--- config.mk ---
export PLATFORM = ihp-sg13g2
export DESIGN_NAME = crossbar_rr_fifo
export DESIGN_NICKNAME = d
export VERILOG_FILES = /design/src/rtl/crossbar_rr_fifo.sv
export SDC_FILE = /design/constraint.sdc
export NUM_CORES = 1
export LEC_CHECK = 0
export BUFFER_PORTS_ARGS = -buffer_cell sg13g2_buf_1
export CAP_MARGIN = 20
export CORE_AREA = 20 20 299 302
export CTS_CLUSTER_DIAMETER = 100
export DETAILED_ROUTE_END_ITERATION = 8
export DIE_AREA = 0 0 319 322
export HOLD_SLACK_MARGIN = 0.08
export PLACE_DENSITY_LB_ADDON = 0.08
export SYNTH_ARGS = -nofsm -noshare
export SYNTH_HDL_FRONTEND = slang
export SYNTH_SLANG_ARGS = --single-unit
--- constraint.sdc ---
create_clock -name clk -period 2.18 [get_ports clk]
set_clock_uncertainty 0.2 [all_clocks]
set_input_delay 0.436 -clock clk [delete_from_list [all_inputs] [get_ports clk]]
set_output_delay 0.436 -clock clk [all_outputs]
set_load 0.05 [all_outputs]
--- src/rtl/crossbar_rr_fifo.sv ---
// rtl/crossbar_rr_fifo.sv - N-port buffered packet crossbar: per-input FIFOs,
// per-output round-robin arbitration with wormhole locking, registered output slots.
module crossbar_rr_fifo #(
   parameter int PORTS = 4,
   parameter int WIDTH = 8,
   parameter int DEPTH = 4,
   parameter int DW    = $clog2(PORTS)
) (
   input  logic             clk,
   input  logic             rst,
   input  logic [WIDTH-1:0] in_data   [PORTS],
   input  logic [DW-1:0]    in_dest   [PORTS],
   input  logic             in_last   [PORTS],
   input  logic             in_valid  [PORTS],
   output logic             in_ready  [PORTS],
   output logic [WIDTH-1:0] out_data  [PORTS],
   output logic             out_last  [PORTS],
   output logic             out_valid [PORTS],
   input  logic             out_ready [PORTS]
);
   localparam int AW = $clog2(DEPTH);
   localparam int CW = AW + 1;
   localparam int EW = DW + 1 + WIDTH;

   logic [EW-1:0]    mem       [PORTS][DEPTH];
   logic [AW-1:0]    wr_ptr    [PORTS];
   logic [AW-1:0]    rd_ptr    [PORTS];
   logic [CW-1:0]    count     [PORTS];
   logic [EW-1:0]    head      [PORTS];
   logic [DW-1:0]    head_dest [PORTS];
   logic             head_last [PORTS];
   logic [WIDTH-1:0] head_data [PORTS];
   logic             push      [PORTS];
   logic             pop       [PORTS];
   logic             req       [PORTS][PORTS];

   logic [DW-1:0]    rr_ptr    [PORTS];
   logic [DW-1:0]    owner     [PORTS];
   logic             lock      [PORTS];
   logic [DW-1:0]    winner    [PORTS];
   logic             win_vld   [PORTS];
   logic             xfer      [PORTS];

   always_comb begin
      for (int i = 0; i < PORTS; i++) begin
         in_ready[i] = count[i] < CW'(DEPTH);
         push[i]     = in_valid[i] && in_ready[i];
         head[i]     = mem[i][rd_ptr[i]];
         {head_dest[i], head_last[i], head_data[i]} = head[i];
      end
   end

   // Each input requests only the output named by its head flit.
   always_comb begin
      for (int i = 0; i < PORTS; i++) begin
         for (int o = 0; o < PORTS; o++) begin
            req[i][o] = (count[i] != '0) && (head_dest[i] == DW'(o));
         end
      end
   end

   // Reverse scan so the candidate closest to rr_ptr is assigned last and wins.
   always_comb begin
      for (int o = 0; o < PORTS; o++) begin
         winner[o]  = rr_ptr[o];
         win_vld[o] = 1'b0;
         if (lock[o]) begin
            winner[o]  = owner[o];
            win_vld[o] = req[owner[o]][o];
         end else begin
            for (int k = PORTS - 1; k >= 0; k--) begin
               if (req[rr_ptr[o] + DW'(k)][o]) begin
                  winner[o]  = rr_ptr[o] + DW'(k);
                  win_vld[o] = 1'b1;
               end
            end
         end
         xfer[o] = win_vld[o] && (!out_valid[o] || out_ready[o]);
      end
   end

   always_comb begin
      for (int i = 0; i < PORTS; i++) begin
         pop[i] = 1'b0;
         for (int o = 0; o < PORTS; o++) begin
            if (xfer[o] && (winner[o] == DW'(i))) pop[i] = 1'b1;
         end
      end
   end

   always_ff @(posedge clk or posedge rst) begin
      if (rst) begin
         for (int i = 0; i < PORTS; i++) begin
            wr_ptr[i] <= '0;
            rd_ptr[i] <= '0;
            count[i]  <= '0;
         end
      end else begin
         for (int i = 0; i < PORTS; i++) begin
            if (push[i]) wr_ptr[i] <= wr_ptr[i] + AW'(1);
            if (pop[i])  rd_ptr[i] <= rd_ptr[i] + AW'(1);
            if (push[i] && !pop[i])      count[i] <= count[i] + CW'(1);
            else if (!push[i] && pop[i]) count[i] <= count[i] - CW'(1);
         end
      end
   end

   always_ff @(posedge clk) begin
      for (int i = 0; i < PORTS; i++) begin
         if (push[i]) mem[i][wr_ptr[i]] <= {in_dest[i], in_last[i], in_data[i]};
      end
   end

   always_ff @(posedge clk or posedge rst) begin
      if (rst) begin
         for (int o = 0; o < PORTS; o++) begin
            out_valid[o] <= 1'b0;
            out_data[o]  <= '0;
            out_last[o]  <= 1'b0;
            rr_ptr[o]    <= '0;
            lock[o]      <= 1'b0;
            owner[o]     <= '0;
         end
      end else begin
         for (int o = 0; o < PORTS; o++) begin
            if (xfer[o]) begin
               out_valid[o] <= 1'b1;
               out_data[o]  <= head_data[winner[o]];
               out_last[o]  <= head_last[winner[o]];
               if (head_last[winner[o]]) begin
                  lock[o]   <= 1'b0;
                  rr_ptr[o] <= winner[o] + DW'(1);
               end else begin
                  lock[o]   <= 1'b1;
                  owner[o]  <= winner[o];
               end
            end else if (out_ready[o]) begin
               out_valid[o] <= 1'b0;
            end
         end
      end
   end
endmodule

--- ihp-sg13g2_excerpts/config.mk ---
# Excerpt of ihp-sg13g2/config.mk
# A value set with ?= is a default, which the design's own settings replace.
export DONT_USE_CELLS += \
sg13g2_lgcp_1 \
sg13g2_sighold \
sg13g2_slgcp_1 \
sg13g2_dfrbp_2
export MIN_ROUTING_LAYER    ?= Metal2
export MAX_ROUTING_LAYER    ?= Metal5
--- ihp-sg13g2_excerpts/tech.lef ---
# Excerpt of ihp-sg13g2/lef/sg13g2_tech.lef
LAYER Metal2
  TYPE ROUTING ;
  DIRECTION VERTICAL ;
  PITCH 0.48 ;
  WIDTH 0.20 ;
END Metal2
LAYER Metal3
  TYPE ROUTING ;
  DIRECTION HORIZONTAL ;
  PITCH 0.42 ;
  WIDTH 0.20 ;
END Metal3
LAYER Metal4
  TYPE ROUTING ;
  DIRECTION VERTICAL ;
  PITCH 0.48 ;
  WIDTH 0.20 ;
END Metal4
LAYER Metal5
  TYPE ROUTING ;
  DIRECTION HORIZONTAL ;
  PITCH 0.42 ;
  WIDTH 0.20 ;
END Metal5
# Excerpt of ihp-sg13g2/lef/sg13g2_stdcell.lef
SITE CoreSite
  CLASS CORE ;
  SIZE 0.48 BY 3.78 ;
END CoreSite
--- ihp-sg13g2_excerpts/setRC.tcl ---
# Excerpt of ihp-sg13g2/setRC.tcl
# Resistance in kohm and capacitance in pF, per um of wire. Final timing uses extracted values instead.
set_layer_rc -layer Metal2 -resistance 2.53519E-03 -capacitance 1.69121E-04
set_layer_rc -layer Metal3 -resistance 1.54329E-03 -capacitance 1.82832E-04
set_layer_rc -layer Metal4 -resistance 6.31424E-04 -capacitance 1.66454E-04
set_layer_rc -layer Metal5 -resistance 6.84051E-04 -capacitance 8.57431E-05
set_wire_rc -signal -resistance 2.07259E-03 -capacitance 1.73072E-04
set_wire_rc -clock -resistance 2.48603E-03 -capacitance 1.44812E-04
--- ihp-sg13g2_excerpts/cells.lib ---
/* Parts of the Liberty data used for synthesis and timing (excerpt, values as in the source). It
   holds, for a selection of cell families, the type with the most instances after synthesis (run
   1). It also covers part of the worst setup path after synthesis (run 1). Some of that path's arcs
   have their delay table, with only the index points near the path's slews and loads. Of an arc's
   conditions, only those that set its delay on the path are kept. Other cells, attributes and
   tables are omitted. */
/* ihp-sg13g2/lib/sg13g2_stdcell_typ_1p20V_25C.lib */
library (sg13g2_stdcell_typ_1p20V_25C) {
  delay_model : table_lookup;
  capacitive_load_unit (1,pf);
  leakage_power_unit : "1pW";
  time_unit : "1ns";
  voltage_unit : "1V";
  input_threshold_pct_fall : 50;
  input_threshold_pct_rise : 50;
  nom_temperature : 25;
  nom_voltage : 1.2;
  output_threshold_pct_fall : 50;
  output_threshold_pct_rise : 50;
  slew_lower_threshold_pct_fall : 20;
  slew_lower_threshold_pct_rise : 20;
  slew_upper_threshold_pct_fall : 80;
  slew_upper_threshold_pct_rise : 80;
  operating_conditions (sg13g2_stdcell_typ_1p20V_25C) {
    process : 1;
    temperature : 25;
    voltage : 1.2;
  }
  lu_table_template (TIMING_DELAY_7x7ds1) {
    variable_1 : input_net_transition;
    variable_2 : total_output_net_capacitance;
  }
  cell (sg13g2_a22oi_1) {
    area : 10.8486;
    pin (Y) {
      direction : "output";
      function : "!((A1*A2)+(B1*B2))";
      max_capacitance : 0.3;
      timing () {
        related_pin : "A2";
        timing_sense : negative_unate;
        timing_type : combinational;
        when : "(A1 * B1)";
        cell_rise (TIMING_DELAY_7x7ds1) {
          index_1 ("0.0186, 0.0966");
          index_2 ("0.001, 0.0234");
          values ( \
            "0.0613914, 0.19217", \
            "0.0914372, 0.225951" \
          );
        }
      }
    }
    pin (A1) {
      direction : "input";
      capacitance : 0.00310361;
    }
    pin (A2) {
      direction : "input";
      capacitance : 0.00309569;
    }
    pin (B1) {
      direction : "input";
      capacitance : 0.00303787;
    }
    pin (B2) {
      direction : "input";
      capacitance : 0.00301539;
    }
  }
  cell (sg13g2_buf_1) {
    area : 7.2576;
    cell_leakage_power : 110.317;
    pin (X) {
      direction : "output";
      function : "A";
      max_capacitance : 0.3;
    }
    pin (A) {
      direction : "input";
      capacitance : 0.00226339;
    }
  }
  cell (sg13g2_buf_8) {
    area : 23.5872;
    pin (X) {
      direction : "output";
      function : "A";
      max_capacitance : 2.4;
      timing () {
        related_pin : "A";
        timing_sense : positive_unate;
        timing_type : combinational;
        cell_rise (TIMING_DELAY_7x7ds1) {
          index_1 ("0.0186, 0.0966");
          index_2 ("0.001, 0.1872");
          values ( \
            "0.0558704, 0.128711", \
            "0.0936785, 0.167695" \
          );
        }
      }
    }
    pin (A) {
      direction : "input";
      capacitance : 0.00856578;
    }
  }
  cell (sg13g2_dfrbpq_1) {
    area : 48.9888;
    cell_leakage_power : 510.516;
    pin (Q) {
      direction : "output";
      function : "IQ";
      max_capacitance : 0.3;
    }
    pin (CLK) {
      direction : "input";
      capacitance : 0.00276968;
    }
    pin (D) {
      direction : "input";
      capacitance : 0.00141962;
    }
    pin (RESET_B) {
      direction : "input";
      capacitance : 0.00508666;
    }
    ff (IQ,IQN) {
      clear : "RESET_B'";
      clocked_on : "CLK";
      next_state : "D";
    }
  }
  cell (sg13g2_mux2_1) {
    area : 18.144;
    cell_leakage_power : 246.339;
    pin (X) {
      direction : "output";
      function : "(!S*A0)+(S*A1)";
      max_capacitance : 0.3;
      timing () {
        related_pin : "S";
        timing_sense : negative_unate;
        timing_type : combinational;
        when : "(A0 * !A1)";
        cell_fall (TIMING_DELAY_7x7ds1) {
          index_1 ("0.0186, 0.0966");
          index_2 ("0.001, 0.0234");
          values ( \
            "0.138607, 0.204684", \
            "0.171992, 0.237997" \
          );
        }
      }
    }
    pin (A0) {
      direction : "input";
      capacitance : 0.00278055;
    }
    pin (A1) {
      direction : "input";
      capacitance : 0.00288461;
    }
    pin (S) {
      direction : "input";
      capacitance : 0.00505031;
    }
  }
  cell (sg13g2_or3_1) {
    area : 12.7008;
    pin (X) {
      direction : "output";
      function : "(A+B+C)";
      max_capacitance : 0.3;
      timing () {
        related_pin : "B";
        timing_sense : positive_unate;
        timing_type : combinational;
        cell_fall (TIMING_DELAY_7x7ds1) {
          index_1 ("0.0186, 0.0966, 0.174");
          index_2 ("0.001, 0.0234");
          values ( \
            "0.128107, 0.203094", \
            "0.156272, 0.231527", \
            "0.177169, 0.254006" \
          );
        }
      }
    }
    pin (A) {
      direction : "input";
      capacitance : 0.00259423;
    }
    pin (B) {
      direction : "input";
      capacitance : 0.00252763;
    }
    pin (C) {
      direction : "input";
      capacitance : 0.00240308;
    }
  }
}
# Yosys cells after proc, flatten, opt, wreduce, memory -nomap -nowiden
# Memory sizes are Yosys's and may differ from the RTL's.
# Cells that the tools add are included.
dict set report totals {
  input_bits 54
  elab_cells 453
  out_inout_bits 44
  mem_bits_rw 176
  memories 1
  regBits 88
}
# memory words word_bits rd rd_clocked_by_memory_dff wr line
set memory_table {}
lappend memory_table {mem 4 44 4 0 4 25} ;# logic [EW-1:0] mem [PORTS][DEPTH];
dict set report op_classes {
  bitwise 36
  magnitude_cmp 40
  n_mux 188
  addsub 32
  n_eq_ne 24
  n_reduce_logical 96
}
# op n
set ops {}
lappend ops {{44-bit two-way mux} 4}
lappend ops {{4-bit binary-select mux with 2-bit select} 20}
lappend ops {{11-bit two-way mux} 12}
lappend ops {{3-bit >= comparator (second input constant)} 32}
lappend ops {{2-bit inverter with 3-bit output} 32}
lappend ops {{11-bit binary-select mux with 2-bit select} 4}
lappend ops {{11-bit demux with 2-bit select} 4}
lappend ops {{1-bit two-way mux} 70}
lappend ops {{8-bit binary-select mux with 2-bit select} 4}
lappend ops {{8-bit two-way mux} 8}
lappend ops {{2-bit two-way mux} 30}
lappend ops {{3-bit two-way mux} 18}
lappend ops {{1-bit logical AND} 52}
lappend ops {{4-bit two-way mux} 10}
lappend ops {{2-bit by 1-bit adder with 2-bit output (second input constant)} 16}
lappend ops {{2-bit equality test (second input constant)} 16}
lappend ops {{2-bit adder (second input constant)} 8}
lappend ops {{2-bit by 1-bit equality test with 1-bit output (second input constant)} 8}
lappend ops {{2-bit zero test} 8}
lappend ops {{2-bit AND reduction} 8}
lappend ops {{2-bit nonzero test} 8}
lappend ops {{3-bit by 1-bit adder with 3-bit output (second input constant)} 4}
lappend ops {{1-bit zero test} 12}
lappend ops {{3-bit by 1-bit < comparator with 1-bit output (second input constant)} 4}
lappend ops {{other kinds (6)} 24}

# Depth between registers and ports, before layout
# Gate-level depths: netlist (run 1).
dict set report depth {
  word_depth 23
  ltp_mapped 14
  mapped_depth_nobuf 9
}

# Worst setup path after synthesis (run 1)
# No wires, ideal clock.
dict set report synth_timing {
  path_type {register to register}
  start {register rd_ptr[0] in the netlist's numbering}
  end {register owner[3] in the netlist's numbering}
  arrival_ps 1801
  path_stages_with_launch 14
  setup_slack_ps 57
  synth_period_minus_slack_ps 2123
  path_cell_list {dfrbpq_1 -> buf_8 -> mux2_1 -> buf_4 -> and3_2 -> a22oi_1 -> buf_4 -> a221oi_1 -> or3_1 -> nand2_1 -> buf_1 -> mux4_1 -> nor2_1 -> mux2_1}
}
dict set report synth_between {
  elab_chain_cells 20
  word_cells_on_any_way 38
}
# item line
set synth_rtl {}
lappend synth_rtl {{from (decl)} 27} ;# logic [AW-1:0] rd_ptr [PORTS];
lappend synth_rtl {{from (signal, indexed assignment)} 101} ;# if (pop[i]) rd_ptr[i] <= rd_ptr[i] + AW'(1);
lappend synth_rtl {{2-bit inverter with 3-bit output (implied by the code) (*)} 48} ;# head[i] = mem[i][rd_ptr[i]];
lappend synth_rtl {{11-bit binary-select mux with 2-bit select (*)} 48}
lappend synth_rtl {{11-bit two-way mux (implied by the code) (*) (2 in series)} 48}
lappend synth_rtl {{2-bit equality test} 57} ;# req[i][o] = (count[i] != '0) && (head_dest[i] == DW'(o));
lappend synth_rtl {{1-bit logical AND} 57}
lappend synth_rtl {{4-bit binary-select mux with 2-bit select} 72} ;# if (req[rr_ptr[o] + DW'(k)][o]) begin
lappend synth_rtl {{2-bit two-way mux (implied by the code) (2 in series)} 72}
lappend synth_rtl {{2-bit two-way mux (4 in series)} 72}
lappend synth_rtl {{2-bit two-way mux} 67} ;# if (lock[o]) begin
lappend synth_rtl {{2-bit inverter with 3-bit output (implied by the code)} 130} ;# if (head_last[winner[o]]) begin
lappend synth_rtl {{1-bit binary-select mux with 2-bit select} 130}
lappend synth_rtl {{1-bit two-way mux (implied by the code) (2 in series)} 130}
lappend synth_rtl {{1-bit inverter (no source line)} -}
lappend synth_rtl {{2-bit AND reduction (no source line)} -}
lappend synth_rtl {{to (signal, indexed assignment)} 135} ;# owner[o] <= winner[o];
lappend synth_rtl {{to (decl)} 38} ;# logic [DW-1:0] owner [PORTS];
# Every way passes the cells marked *; elsewhere a longest branch is shown, timed or not. The select of a mux whose other input is x is not followed.
# A chain may end at the register's enable or synchronous reset.

# Worst setup path after layout (run 1)
dict set report layout_timing {
  start {register rd_ptr[0] in the netlist's numbering}
  end {register count[2] in the netlist's numbering}
}
dict set report layout_between {
  elab_chain_cells 23
  word_cells_on_any_way 133
}
# item line
set layout_rtl {}
lappend layout_rtl {{2-bit inverter with 3-bit output (implied by the code) (*)} 48}
lappend layout_rtl {{11-bit binary-select mux with 2-bit select (*)} 48}
lappend layout_rtl {{11-bit two-way mux (implied by the code) (*) (2 in series)} 48}
lappend layout_rtl {{2-bit zero test} 57}
lappend layout_rtl {{1-bit logical AND} 57}
lappend layout_rtl {{4-bit binary-select mux with 2-bit select} 72}
lappend layout_rtl {{4-bit two-way mux (implied by the code) (2 in series)} 72}
lappend layout_rtl {{2-bit two-way mux or 1-bit two-way mux (tied branches) (4 in series)} 72}
lappend layout_rtl {{2-bit two-way mux or 1-bit two-way mux (tied branches)} 67}
lappend layout_rtl {{2-bit equality test or 1-bit logical AND (tied branches)} {86, 78}}
lappend layout_rtl {{1-bit logical AND} 86} ;# if (xfer[o] && (winner[o] == DW'(i))) pop[i] = 1'b1;
lappend layout_rtl {{1-bit two-way mux (3 in series)} 86}
lappend layout_rtl {{1-bit two-way mux (*)} 86}
lappend layout_rtl {{1-bit zero test} 102} ;# if (push[i] && !pop[i]) count[i] <= count[i] + CW'(1);
lappend layout_rtl {{1-bit logical AND} 102}
lappend layout_rtl {{3-bit two-way mux or 2-bit nonzero test (tied branches)} -}
lappend layout_rtl {{to (signal, indexed assignment)} 102}
lappend layout_rtl {{to (signal, indexed assignment)} 103} ;# else if (!push[i] && pop[i]) count[i] <= count[i] - CW'(1);
lappend layout_rtl {{to (decl)} 28} ;# logic [CW-1:0] count [PORTS];
# Marks and branches as above.

# The excerpt's cells in the synthesized netlist (run 1)
# lib_cell n area_um2
set synth_cells_by_type {}
lappend synth_cells_by_type {dfrbpq_1 264 12933.0}
lappend synth_cells_by_type {mux2_1 227 4118.7}
lappend synth_cells_by_type {buf_1 58 420.9}
lappend synth_cells_by_type {a22oi_1 23 249.5}
lappend synth_cells_by_type {or3_1 8 101.6}
lappend synth_cells_by_type {buf_8 4 94.3}
lappend synth_cells_by_type {{types not in the excerpt (31)} 530 7513.4}
lappend synth_cells_by_type {total 1114 25431.6}

# Cell delays on the worst setup path before layout (run 1)
# No wires, ideal clock.
dict set report synth_path_start {
  path_type {register to register}
  launch_clock_arrival_ns 0.0000
}
# lib_cell pins edge_in_out input_slew_ns load_pF cell_delay_ns
set synth_path_arcs {}
lappend synth_path_arcs {dfrbpq_1 CLK->Q rise->rise 0.0000 0.0087 0.1698}
lappend synth_path_arcs {buf_8 A->X rise->rise 0.0467 0.0315 0.0815}
lappend synth_path_arcs {mux2_1 S->X rise->fall 0.0303 0.0036 0.1511}
lappend synth_path_arcs {buf_4 A->X fall->fall 0.0369 0.0165 0.0820}
lappend synth_path_arcs {and3_2 C->X fall->fall 0.0283 0.0090 0.0987}
lappend synth_path_arcs {a22oi_1 A2->Y fall->rise 0.0314 0.0039 0.0831}
lappend synth_path_arcs {buf_4 A->X rise->rise 0.0748 0.0211 0.1175}
lappend synth_path_arcs {a221oi_1 A2->Y rise->fall 0.0403 0.0055 0.0849}
lappend synth_path_arcs {or3_1 B->X fall->fall 0.0833 0.0057 0.1674}
lappend synth_path_arcs {nand2_1 A->Y fall->rise 0.0429 0.0023 0.0333}
lappend synth_path_arcs {buf_1 A->X rise->rise 0.0344 0.0703 0.2531}
lappend synth_path_arcs {mux4_1 S1->X rise->fall 0.2932 0.0082 0.2116}
lappend synth_path_arcs {nor2_1 B->Y fall->rise 0.0580 0.0086 0.0942}
lappend synth_path_arcs {mux2_1 S->X rise->fall 0.0945 0.0014 0.1724}
dict set report synth_path_end {
  arrival_ns 1.8006
  required_ns 1.8576
  setup_slack_ns 0.0570
}

==> results of run 1 <==
## power by group through the flow
stage	Combinational, mW	Clock, mW	Sequential [mW]
after floorplan	7.91	0	10.7
after global placement	11.8	0	10.7
after detailed placement	11.8	0	10.7
after CTS	12.0	5.11	10.7
after global routing	13.6	5.30	10.8
final	12.5	5.05	10.6
## Yosys cell counts (2+ instances only)
master	instances	area [µm²]
and4_1	5	72.6
a221oi_1	37	537
mux2_1	227	4120
a21o_1	16	203
xnor2_1	22	319
nand3_1	18	163
o21ai_1	21	191
and2_1	35	318
dfrbpq_1	264	12900
buf_1	58	421
a21oi_1	30	272
nor3_1	16	145
mux4_1	83	3160
inv_1	38	207
nand2b_1	12	109
buf_8	4	94.3
nor2_1	43	312
nand4_1	10	109
inv_2	2	14.5
or3_1	8	102
a22oi_1	23	250
or2_1	7	63.5
buf_2	18	163
and3_1	9	114
nand2_1	45	327
nand3b_1	6	76.2
buf_4	9	131
xor2_1	6	87.1
nor2b_1	33	299
nand2_2	2	21.8
## metal layers
layer	track usage [%]	vias up
Metal1	-	5309
Metal2	17.0	4644
Metal3	12.2	151
Metal4	0.105	0
Metal5	0	-
## how the worst max path moves through the flow
| stage | start | to | slack (ns) | depth (start not counted) |
|---|---|---|---|---|
| global route | rd_ptr[0]$_DFFE_PP0P_ | count[8]$_DFFE_PP0P_ | -0.22 | 12 |
| global placement | rd_ptr[0]$_DFFE_PP0P_ | count[7]$_DFFE_PP0P_ | -0.12 | 13 |
| CTS | rd_ptr[0]$_DFFE_PP0P_ | count[2]$_DFFE_PP0P_ | -0.06 | 12 |
| floorplan | rd_ptr[0]$_DFFE_PP0P_ | owner[3]$_DFFE_PP0P_ | 0.06 | 13 |
| detailed placement | rd_ptr[0]$_DFFE_PP0P_ | count[2]$_DFFE_PP0P_ | -0.17 | 11 |
| finish | rd_ptr[0]$_DFFE_PP0P_ | count[2]$_DFFE_PP0P_ | -0.14 | 13 |
## logic make-up (layout without fill, tap and decap cells)
| group | after synthesis | after routing | synth area share [%] |
|---|---|---|---|
| muxes | 310 | 310 | 28.6 |
| and+or+nand+nor | 255 | 255 | 9.12 |
| DFF | 264 | 264 | 50.9 |
| AOI/OAI and AO/OA | 127 | 127 | 5.71 |
| other | 1 | 176 | 0.0285 |
| buffers and inverters | 129 | 498 | 4.05 |
| xor gates and xnor gates | 28 | 28 | 1.60 |
## per-stage QoR
| stage | instances | hold WS [ns] | total power [mW] | setup TNS, ns |
|---|---|---|---|---|
| floorplan | 1289 | 0.0747 | 18.7 | 0 |
| global placement | 1566 | 0.0963 | 22.5 | -3.10 |
| detailed placement | 1566 | 0.102 | 22.5 | -3.30 |
| CTS | 1631 | 0.109 | 27.8 | -0.343 |
| global route | 1658 | 0.117 | 29.7 | -5.09 |
| finish | 1658 | 0.105 | 28.2 | -0.616 |
## final cells by class
class / instances / area, µm²
multi-input combinational: 720 / 11600
fill: 4593 / 44800
inverter: 40 / 227
timing repair buffer: 404 / 3610
sequential: 264 / 12900
tie: 176 / 1280
clock inverter: 2 / 10.9
clock buffer: 52 / 2340
## registers in the layout (all words and copies together) (netlist names)
| signal | cells |
|---|---|
| count | 12 |
| lock | 4 |
| mem | 176 |
| out_data | 32 |
| out_last | 4 |
| out_valid | 4 |
| owner | 8 |
| rd_ptr | 8 |
| rr_ptr | 8 |
| wr_ptr | 8 |
## worst max-delay path: cells and delay by family (launching register included)
family	cells	cell delay [ns]
flops	1	0.21
mux	1	0.16
buf+inv	4	0.44
compound gates	3	0.52
simple gates	5	0.62
## timing repair
item | in CTS | in global routing
setup buffers | 12 | 30
endpoints found under the setup margin | 64 | 76
pin swaps | 29 | 40
hold buffers | 0 | 0
resized for setup | 31 | 59
==> flow_summary.yaml, run 1 <==
status:
  status: "complete, but fails checks"
  violations: "negative setup slack"
synth:
  synthFlopType: "dfrbpq_1"
  ys_seq_area_share_pct: 50.9
  synth-seq-cells: 264
  synthCells: 1114
  synth_warnings: 1
  syn_area_um2: 25400
  synth_cell_types: 37
  synth.avg_cell_area_um2: 22.8
route:
  routed-via-count: 10104
  metal3_length_mm: 26.5
  drt_first_iter_violations: 415
  ant_nets: 0
  drtPass1Iterations: 4
  routed.top_layer: "Metal4"
  drc_errors: 0
  post_drt_wl_per_cell_um: 34.2
  wl_metal2_mm: 29.0
  viasPerCell: 6.09
  totalWireLength_mm: 56.6
  dr_wl_metal4_mm: 1.14
clock_tree:
  cts_root_buffer: "buf_16"
  clkLatencyLatePin_ns: 0.28
  clock-sinks: 264
  htree_levels: 3
  clkTransAtPathRegs_ns: 0.03
  cts_buffer_depth: 3
  tritoncts: "built"
  cts_buffers: 44
power:
  power.internal_mw: 19.9
  switchingPower_mw: 8.29
  p_leak_nw: 3010
  clockPowerShare_pct: 17.9
  worst_ir_drop_vdd_uv: 12900
  pwr-share-seq_pct: 37.7
  comb_power_share_pct: 44.4
  power_density_nw_per_um2: 881
  swShare_pct: 29.4
sta:
  rsz0062_at_grt: "yes"
  drv_fanout: 0
  clock.fmax_mhz: 432
  tightest_slew_ns: 0.489
  final_hold_viol_count: 0
  finalMaxSlewViolations: 0
  period_needed_ns: 2.32
  fin_crit_sh_pct: 106
  layout_setup_ws_ns: -0.136
  maxSlewHeadroom_pct: 80.5
  finalSetupViolCount: 15
cells_and_area:
  drive_above_1_share_pct: 11.6
  syn2layout_area_growth_pct: 25.9
  layout_common_cells: "buf_1, dfrbpq_1, mux2_1, tiehi, mux4_1"
  final_nets: 1704
  final_util_pct: 41.7
  num_antenna_cells: 0
  stdcell_area_um2: 32000
  layout_commonest_cell: "buf_1"
worst_setup_path:
  critPathRequiredTime_ns: 2.12
  max_stage_delay_ns: 0.31
  r2r_start: "rd_ptr[0]$_DFFE_PP0P_"
  startpoint_type: "register"
  rr_endpoint: "count[2]$_DFFE_PP0P_"
  r2r_slack_ns: -0.14
  reg2reg_depth: 13
  worstPathCellList: "buf_1 -> mux2_1 -> buf_4 -> and4_1 -> nor4_2 -> and2_1 -> a221oi_1 -> buf_2 -> nor2b_2 -> a221oi_1 -> buf_1 -> nand4_1 -> a221oi_1"
  criticalPathCategory: "register to register"
  arrival_ns: 2.25
  cpMaxStageDelayCell: "a221oi_1"
  cp-end-kind: "register"
  crit_fanout: 7
  cp_common_cell: "a221oi_1"
die:
  rows: 73
  die_h_um: 322
  top_level_ports: 98
  die_w_um: 319
  coreArea_um2: 76800
  initial_core_util_pct: 33.1
  taps: 0
  dieArea_um2: 103000
placed_design:
  place_ws_ns: -0.172
  numPortBuffers: 97
  gp_congestion: 0.488
  dp_hpwl_mm: 44.0
  place_area_um2: 28900
worst_hold_path:
  min_path_cells: 1
  min_path_type: "register to register"
  worstHoldStart: "out_last[2]$_DFFE_PP0P_"
  hold_end: "out_last[2]$_DFFE_PP0P_"
global_routing:
  antenna_found_initial: 0
  grt_use_total_pct: 7.19
  grt_pass1_vias: 10904
  grt_first_pass_wirelength_mm: 82.8
  grt_overflow_total: 0
  grt_start_max_net_pins: 9
job:
  max-cap-violations: 0
No activity file was read; power rests on OpenSTA's default activity.
==> inputs of run 2 (changes only) <==
--- a/config.mk
+++ b/config.mk
@@ -7,10 +7,10 @@
 export LEC_CHECK = 0
 export BUFFER_PORTS_ARGS = -buffer_cell sg13g2_buf_1
 export CAP_MARGIN = 20
-export CORE_AREA = 20 20 299 302
+export CORE_AREA = 20 20 237 240
 export CTS_CLUSTER_DIAMETER = 100
 export DETAILED_ROUTE_END_ITERATION = 8
-export DIE_AREA = 0 0 319 322
+export DIE_AREA = 0 0 257 260
 export HOLD_SLACK_MARGIN = 0.08
 export PLACE_DENSITY_LB_ADDON = 0.08
 export SYNTH_ARGS = -nofsm -noshare
==> run 2 against run 1 <==
- the run still ends with negative setup slack unresolved
- via count increased by 3.2%
- cell count increased by 0.84%
- global-route usage increased by 2.8 points
- sequential power about the same
- count of clock-buffer cells in the layout decreased by 2
- fmax decreased by 3.5%
- cell area decreased by 0.71%
- non-clock buffer count increased by 16
- critical path depth increased by 1
- utilization increased by 26 points
- total power decreased by 2.1%
==> flow_summary.yaml, run 2 (same netlist as run 1, synthesis figures left out) <==
cells_and_area:
  fin_cells: 1672
  nFillCells: 2078
  num_antenna_cells: 0
  multiInputGateArea_um2: 11600
  drive_above_1_share_pct: 12.1
  largest_register_ffs: 176
  stdcell_area_um2: 31800
  layout_common_cells: "buf_1, dfrbpq_1, mux2_1, tiehi, mux4_1"
  syn2layout_area_growth_pct: 25.0
  final_nets: 1719
  layout_commonest_cell: "buf_1"
  regArea_um2: 13000
route:
  viasPerCell: 6.24
  drc_errors: 0
  ant_nets: 0
  totalWireLength_mm: 51.5
  drt_first_iter_violations: 492
  drtPass1Iterations: 5
  routed-via-count: 10431
  post_drt_wl_per_cell_um: 30.8
worst_setup_path:
  cp-end-kind: "register"
  r2r_slack_ns: -0.22
  rr_endpoint: "count[2]$_DFFE_PP0P_"
  critPathRequiredTime_ns: 2.15
  r2r_start: "rd_ptr[0]$_DFFE_PP0P_"
  criticalPathCategory: "register to register"
  arrival_ns: 2.37
  crit_end: "count[2]$_DFFE_PP0P_"
  critical_path.startpoint: "rd_ptr[0]$_DFFE_PP0P_"
  startpoint_type: "register"
  crit_fanout: 7
  reg2reg_depth: 14
job:
  max-cap-violations: 0
sta:
  rsz0062_at_grt: "yes"
  finalSetupViolCount: 46
  holdWs_ns: 0.103
  final_hold_viol_count: 0
  period_needed_ns: 2.40
  maxSlewHeadroom_pct: 81.5
  layout_setup_ws_ns: -0.221
  tightest_slew_ns: 0.465
  drv_fanout: 0
  fin_crit_sh_pct: 110
  finalMaxSlewViolations: 0
  clock.fmax_mhz: 417
global_routing:
  grt_pass1_vias: 10976
  grt_overflow_total: 0
  grt_start_max_net_pins: 9
  antenna_found_initial: 0
  grt_first_pass_wirelength_mm: 77.8
  grt_use_total_pct: 9.98
clock_tree:
  cts_buffer_depth: 3
  tritoncts: "built"
  htree_levels: 3
  clkTransAtPathRegs_ns: 0.03
  clock-sinks: 264
  cts_hold_buffers: 0
  clkLatencyLatePin_ns: 0.31
  cts_root_buffer: "buf_8"
  cts_buffers: 43
placed_design:
  dp_hpwl_mm: 39.3
  gp_congestion: 0.529
  numPlacedInstances: 1548
  place_area_um2: 28700
  numPortBuffers: 97
die:
  die_w_um: 257
  die_h_um: 260
  taps: 0
  rows: 57
  initial_core_util_pct: 54.5
  dieArea_um2: 66800
  top_level_ports: 98
  coreArea_um2: 46600
power:
  power_density_nw_per_um2: 869
  worst_ir_drop_vdd_uv: 15000
  p_total_mw: 27.6
  p_leak_nw: 1170
status:
  violations: "negative setup slack"
  status: "complete, but fails checks"
worst_hold_path:
  min_path_type: "register to register"
-- run 2: layer usage --
metal   up-vias  global-route usage [%]  wire length [µm]
Metal5        -                       0                 0
Metal4        0                   0.301              2010
Metal3      285                    16.1             22500
Metal2     4809                    24.3             27000
Metal1     5337                       -                 -
-- run 2: through the flow --
step	utilization (%)	worst slack, ns	TNS (ns)
floorplan	-	0.0570	0
global placement	61.6	-0.121	-3.09
detailed placement	61.6	-0.269	-5.72
CTS	67.3	-0.104	-0.835
global route	68.2	-0.331	-9.61
finish	68.2	-0.221	-4.55
-- run 2: worst min path at each step --
stage / start / to / depth (start not counted)
final: wr_ptr[0]$_DFFE_PP0P_ / wr_ptr[0]$_DFFE_PP0P_ / 1
after global routing: out_ready[2] / out_valid[2]$_DFFE_PP0P_ / 3
after CTS: out_ready[2] / out_valid[2]$_DFFE_PP0P_ / 3
after detailed placement: wr_ptr[0]$_DFFE_PP0P_ / wr_ptr[0]$_DFFE_PP0P_ / 1
after global placement: wr_ptr[5]$_DFFE_PP0P_ / wr_ptr[5]$_DFFE_PP0P_ / 1
after floorplan: wr_ptr[6]$_DFFE_PP0P_ / wr_ptr[6]$_DFFE_PP0P_ / 1
-- run 2: report_power, final --
group          switching [mW]  total [mW]  internal [mW]
Sequential              0.946        10.6           9.69
Combinational            5.69        12.5           6.79
Clock                    1.50        4.53           3.03
-- run 2: what timing repair did --
item,in CTS,in global routing
pin swaps,47,53
resized for setup,53,53
setup endpoints to repair,67,77
setup buffers,52,34
hold endpoints to repair,0,0
-- run 2: area by class of cell --
type | instances | share of cell area, %
clock buffer | 50 | 6.52
multi-input combinational | 720 | 36.6
timing repair buffer | 420 | 11.4
tie | 176 | 4.02
inverter | 40 | 0.702
sequential | 264 | 40.7
clock inverter | 2 | 0.0399
-- run 2: worst max-delay path, stage by stage, from the launching register on --
cell      delay, ns
dfrbpq_2       0.22
mux2_1         0.20
and3_2         0.11
a22oi_1        0.20
buf_2          0.15
buf_1          0.08
buf_1          0.07
o21ai_1        0.05
a221oi_1       0.17
buf_1          0.12
nor2_2         0.05
a221oi_1       0.27
buf_1          0.13
nand4_1        0.09
a221oi_1       0.15
==> inputs of run 3 (changes only) <==
--- a/config.mk
+++ b/config.mk
@@ -7,12 +7,13 @@
 export LEC_CHECK = 0
 export BUFFER_PORTS_ARGS = -buffer_cell sg13g2_buf_1
 export CAP_MARGIN = 20
-export CORE_AREA = 20 20 237 240
+export CORE_AREA = 20 20 227 250
 export CTS_CLUSTER_DIAMETER = 100
 export DETAILED_ROUTE_END_ITERATION = 8
-export DIE_AREA = 0 0 257 260
+export DIE_AREA = 0 0 247 270
 export HOLD_SLACK_MARGIN = 0.08
 export PLACE_DENSITY_LB_ADDON = 0.08
+export SKIP_CTS_REPAIR_TIMING = 1
 export SYNTH_ARGS = -nofsm -noshare
 export SYNTH_HDL_FRONTEND = slang
 export SYNTH_SLANG_ARGS = --single-unit
==> run 3 against run 2 <==
- the run still ends with negative setup slack unresolved
- total power decreased by 1.2%
- critical path depth decreased by 3
- sequential power about the same
- die area decreased by 0.19%
- hold slack got worse by 0.0072 ns
- first-iteration DRC count increased by 15%
- sequential share of layout area increased by 0.62 points
- combinational power about the same
- sequential cell count unchanged
- cell count decreased by 4.2%
- utilization decreased by 1.3 points
- largest power group unchanged
==> flow_summary.yaml, run 3 (same netlist as run 1, synthesis figures left out) <==
cells_and_area:
  layout_common_cells: "buf_1, dfrbpq_1, mux2_1, tiehi, mux4_1"
  final_util_pct: 66.9
  fin_cells: 1602
  drive_above_1_share_pct: 12.4
  final_nets: 1650
  layout_commonest_cell: "buf_1"
  num_antenna_cells: 0
  largest_register_ffs: 176
  stdcell_area_um2: 31300
  syn2layout_area_growth_pct: 23.1
placed_design:
  place_area_um2: 28500
  gp_congestion: 0.507
  numPlacedInstances: 1511
  numPortBuffers: 97
  dp_hpwl_mm: 38.9
  place_ws_ns: -0.193
route:
  drtPass1Iterations: 4
  ant_nets: 0
  viasPerCell: 6.25
  drt_first_iter_violations: 568
  post_drt_wl_per_cell_um: 31.4
  drc_errors: 0
  totalWireLength_mm: 50.3
  routed-via-count: 10009
worst_setup_path:
  cpMaxStageDelayCell: "a221oi_1"
  arrival_ns: 2.30
  cp-end-kind: "register"
  startpoint_type: "register"
  criticalPathCategory: "register to register"
  crit_fanout: 5
  critPathRequiredTime_ns: 2.13
  cp_common_cell: "a221oi_1"
  max_stage_delay_ns: 0.34
  worstPathCellList: "mux2_2 -> and3_2 -> a22oi_1 -> buf_2 -> nand4_1 -> a22oi_1 -> a221oi_1 -> a221oi_1 -> buf_2 -> nand4_1 -> a221oi_1"
clock_tree:
  cts_root_buffer: "buf_8"
  clkLatencyLatePin_ns: 0.30
  htree_levels: 3
  clock-sinks: 264
  clkTransAtPathRegs_ns: 0.03
  cts_buffer_depth: 3
  cts_buffers: 43
  tritoncts: "built"
sta:
  fin_crit_sh_pct: 108
  layout_setup_ws_ns: -0.170
  maxSlewHeadroom_pct: 82.2
  drv_fanout: 0
  holdWs_ns: 0.0963
  tightest_slew_ns: 0.447
  finalMaxSlewViolations: 0
  final_hold_viol_count: 0
  clock.fmax_mhz: 425
  period_needed_ns: 2.35
  rsz0062_at_grt: "yes"
  setup-tns-final_ns: -0.940
  finalSetupViolCount: 23
global_routing:
  antenna_found_initial: 0
  grt_use_total_pct: 9.75
  grt_first_pass_wirelength_mm: 74.6
  grt_start_max_net_pins: 9
  grt_pass1_vias: 10294
  grt_overflow_total: 0
power:
  p_total_mw: 27.3
  power_density_nw_per_um2: 872
  worst_ir_drop_vdd_uv: 19800
  p_leak_nw: 1200
die:
  rows: 60
  initial_core_util_pct: 54.3
  top_level_ports: 98
  die_w_um: 247
  dieArea_um2: 66700
  taps: 0
  coreArea_um2: 46800
  die_h_um: 270
status:
  violations: "negative setup slack"
  status: "complete, but fails checks"
worst_hold_path:
  min_path_type: "register to register"
job:
  max-cap-violations: 0
run 3: changes by cell type in the layout (fill, tap and decap cells not counted), moves of 4 or more:
cell | before | now
buf_1 | 328 | 257
buf_16 | 41 | 45
buf_2 | 59 | 64
buf_8 | 35 | 30
nor2b_1 | 26 | 30
nor2b_2 | 8 | 4
run 3: routing by layer:
layer   wire length [µm]  vias up  track usage, %
Metal1                 -     5198               -
Metal2             26900     4577            24.7
Metal3             21900      234            15.4
Metal5                 0        -               0
Metal4              1530        0               0
run 3: final timing paths:
path	start	endpoint	slack [ns]	depth (start not counted)
worst max-delay path	rd_ptr[0]$_DFFE_PP0P_	count[8]$_DFFE_PP0P_	-0.17	11
worst min-delay path	wr_ptr[4]$_DFFE_PP0P_	wr_ptr[4]$_DFFE_PP0P_	0.1	1
worst max register to register	rd_ptr[0]$_DFFE_PP0P_	count[8]$_DFFE_PP0P_	-0.17	11
worst min register to register	wr_ptr[4]$_DFFE_PP0P_	wr_ptr[4]$_DFFE_PP0P_	0.1	1
max in group asynchronous	rst	count[1]$_DFFE_PP0P_	1.03	4
min in group asynchronous	rst	rd_ptr[6]$_DFFE_PP0P_	0.21	2
run 3: where the power goes:
part | switching (mW) | total (mW) | internal (mW)
combinational | 5.58 | 12.2 | 6.60
clock | 1.46 | 4.49 | 3.03
sequential | 0.954 | 10.6 | 9.70
run 3: area by class of cell:
| type | instances | area (µm²) |
|---|---|---|
| fillers | 2138 | 15500 |
| flip-flops and latches | 264 | 13000 |
| repair buffers | 351 | 3200 |
| clock inverters | 1 | 7.26 |
| multi-input cells | 720 | 11600 |
| clock buffers | 50 | 2070 |
| inverters | 40 | 229 |
| tie cells | 176 | 1280 |
run 3: critical path, delay by kind of cell, from the launching register on:
family / cells / cell delay [ns]
AND/OR/NAND/NOR: 3 / 0.38
AO/OA/AOI/OAI: 5 / 0.89
buffers and inverters: 2 / 0.30
flip-flops: 1 / 0.21
multiplexers: 1 / 0.22
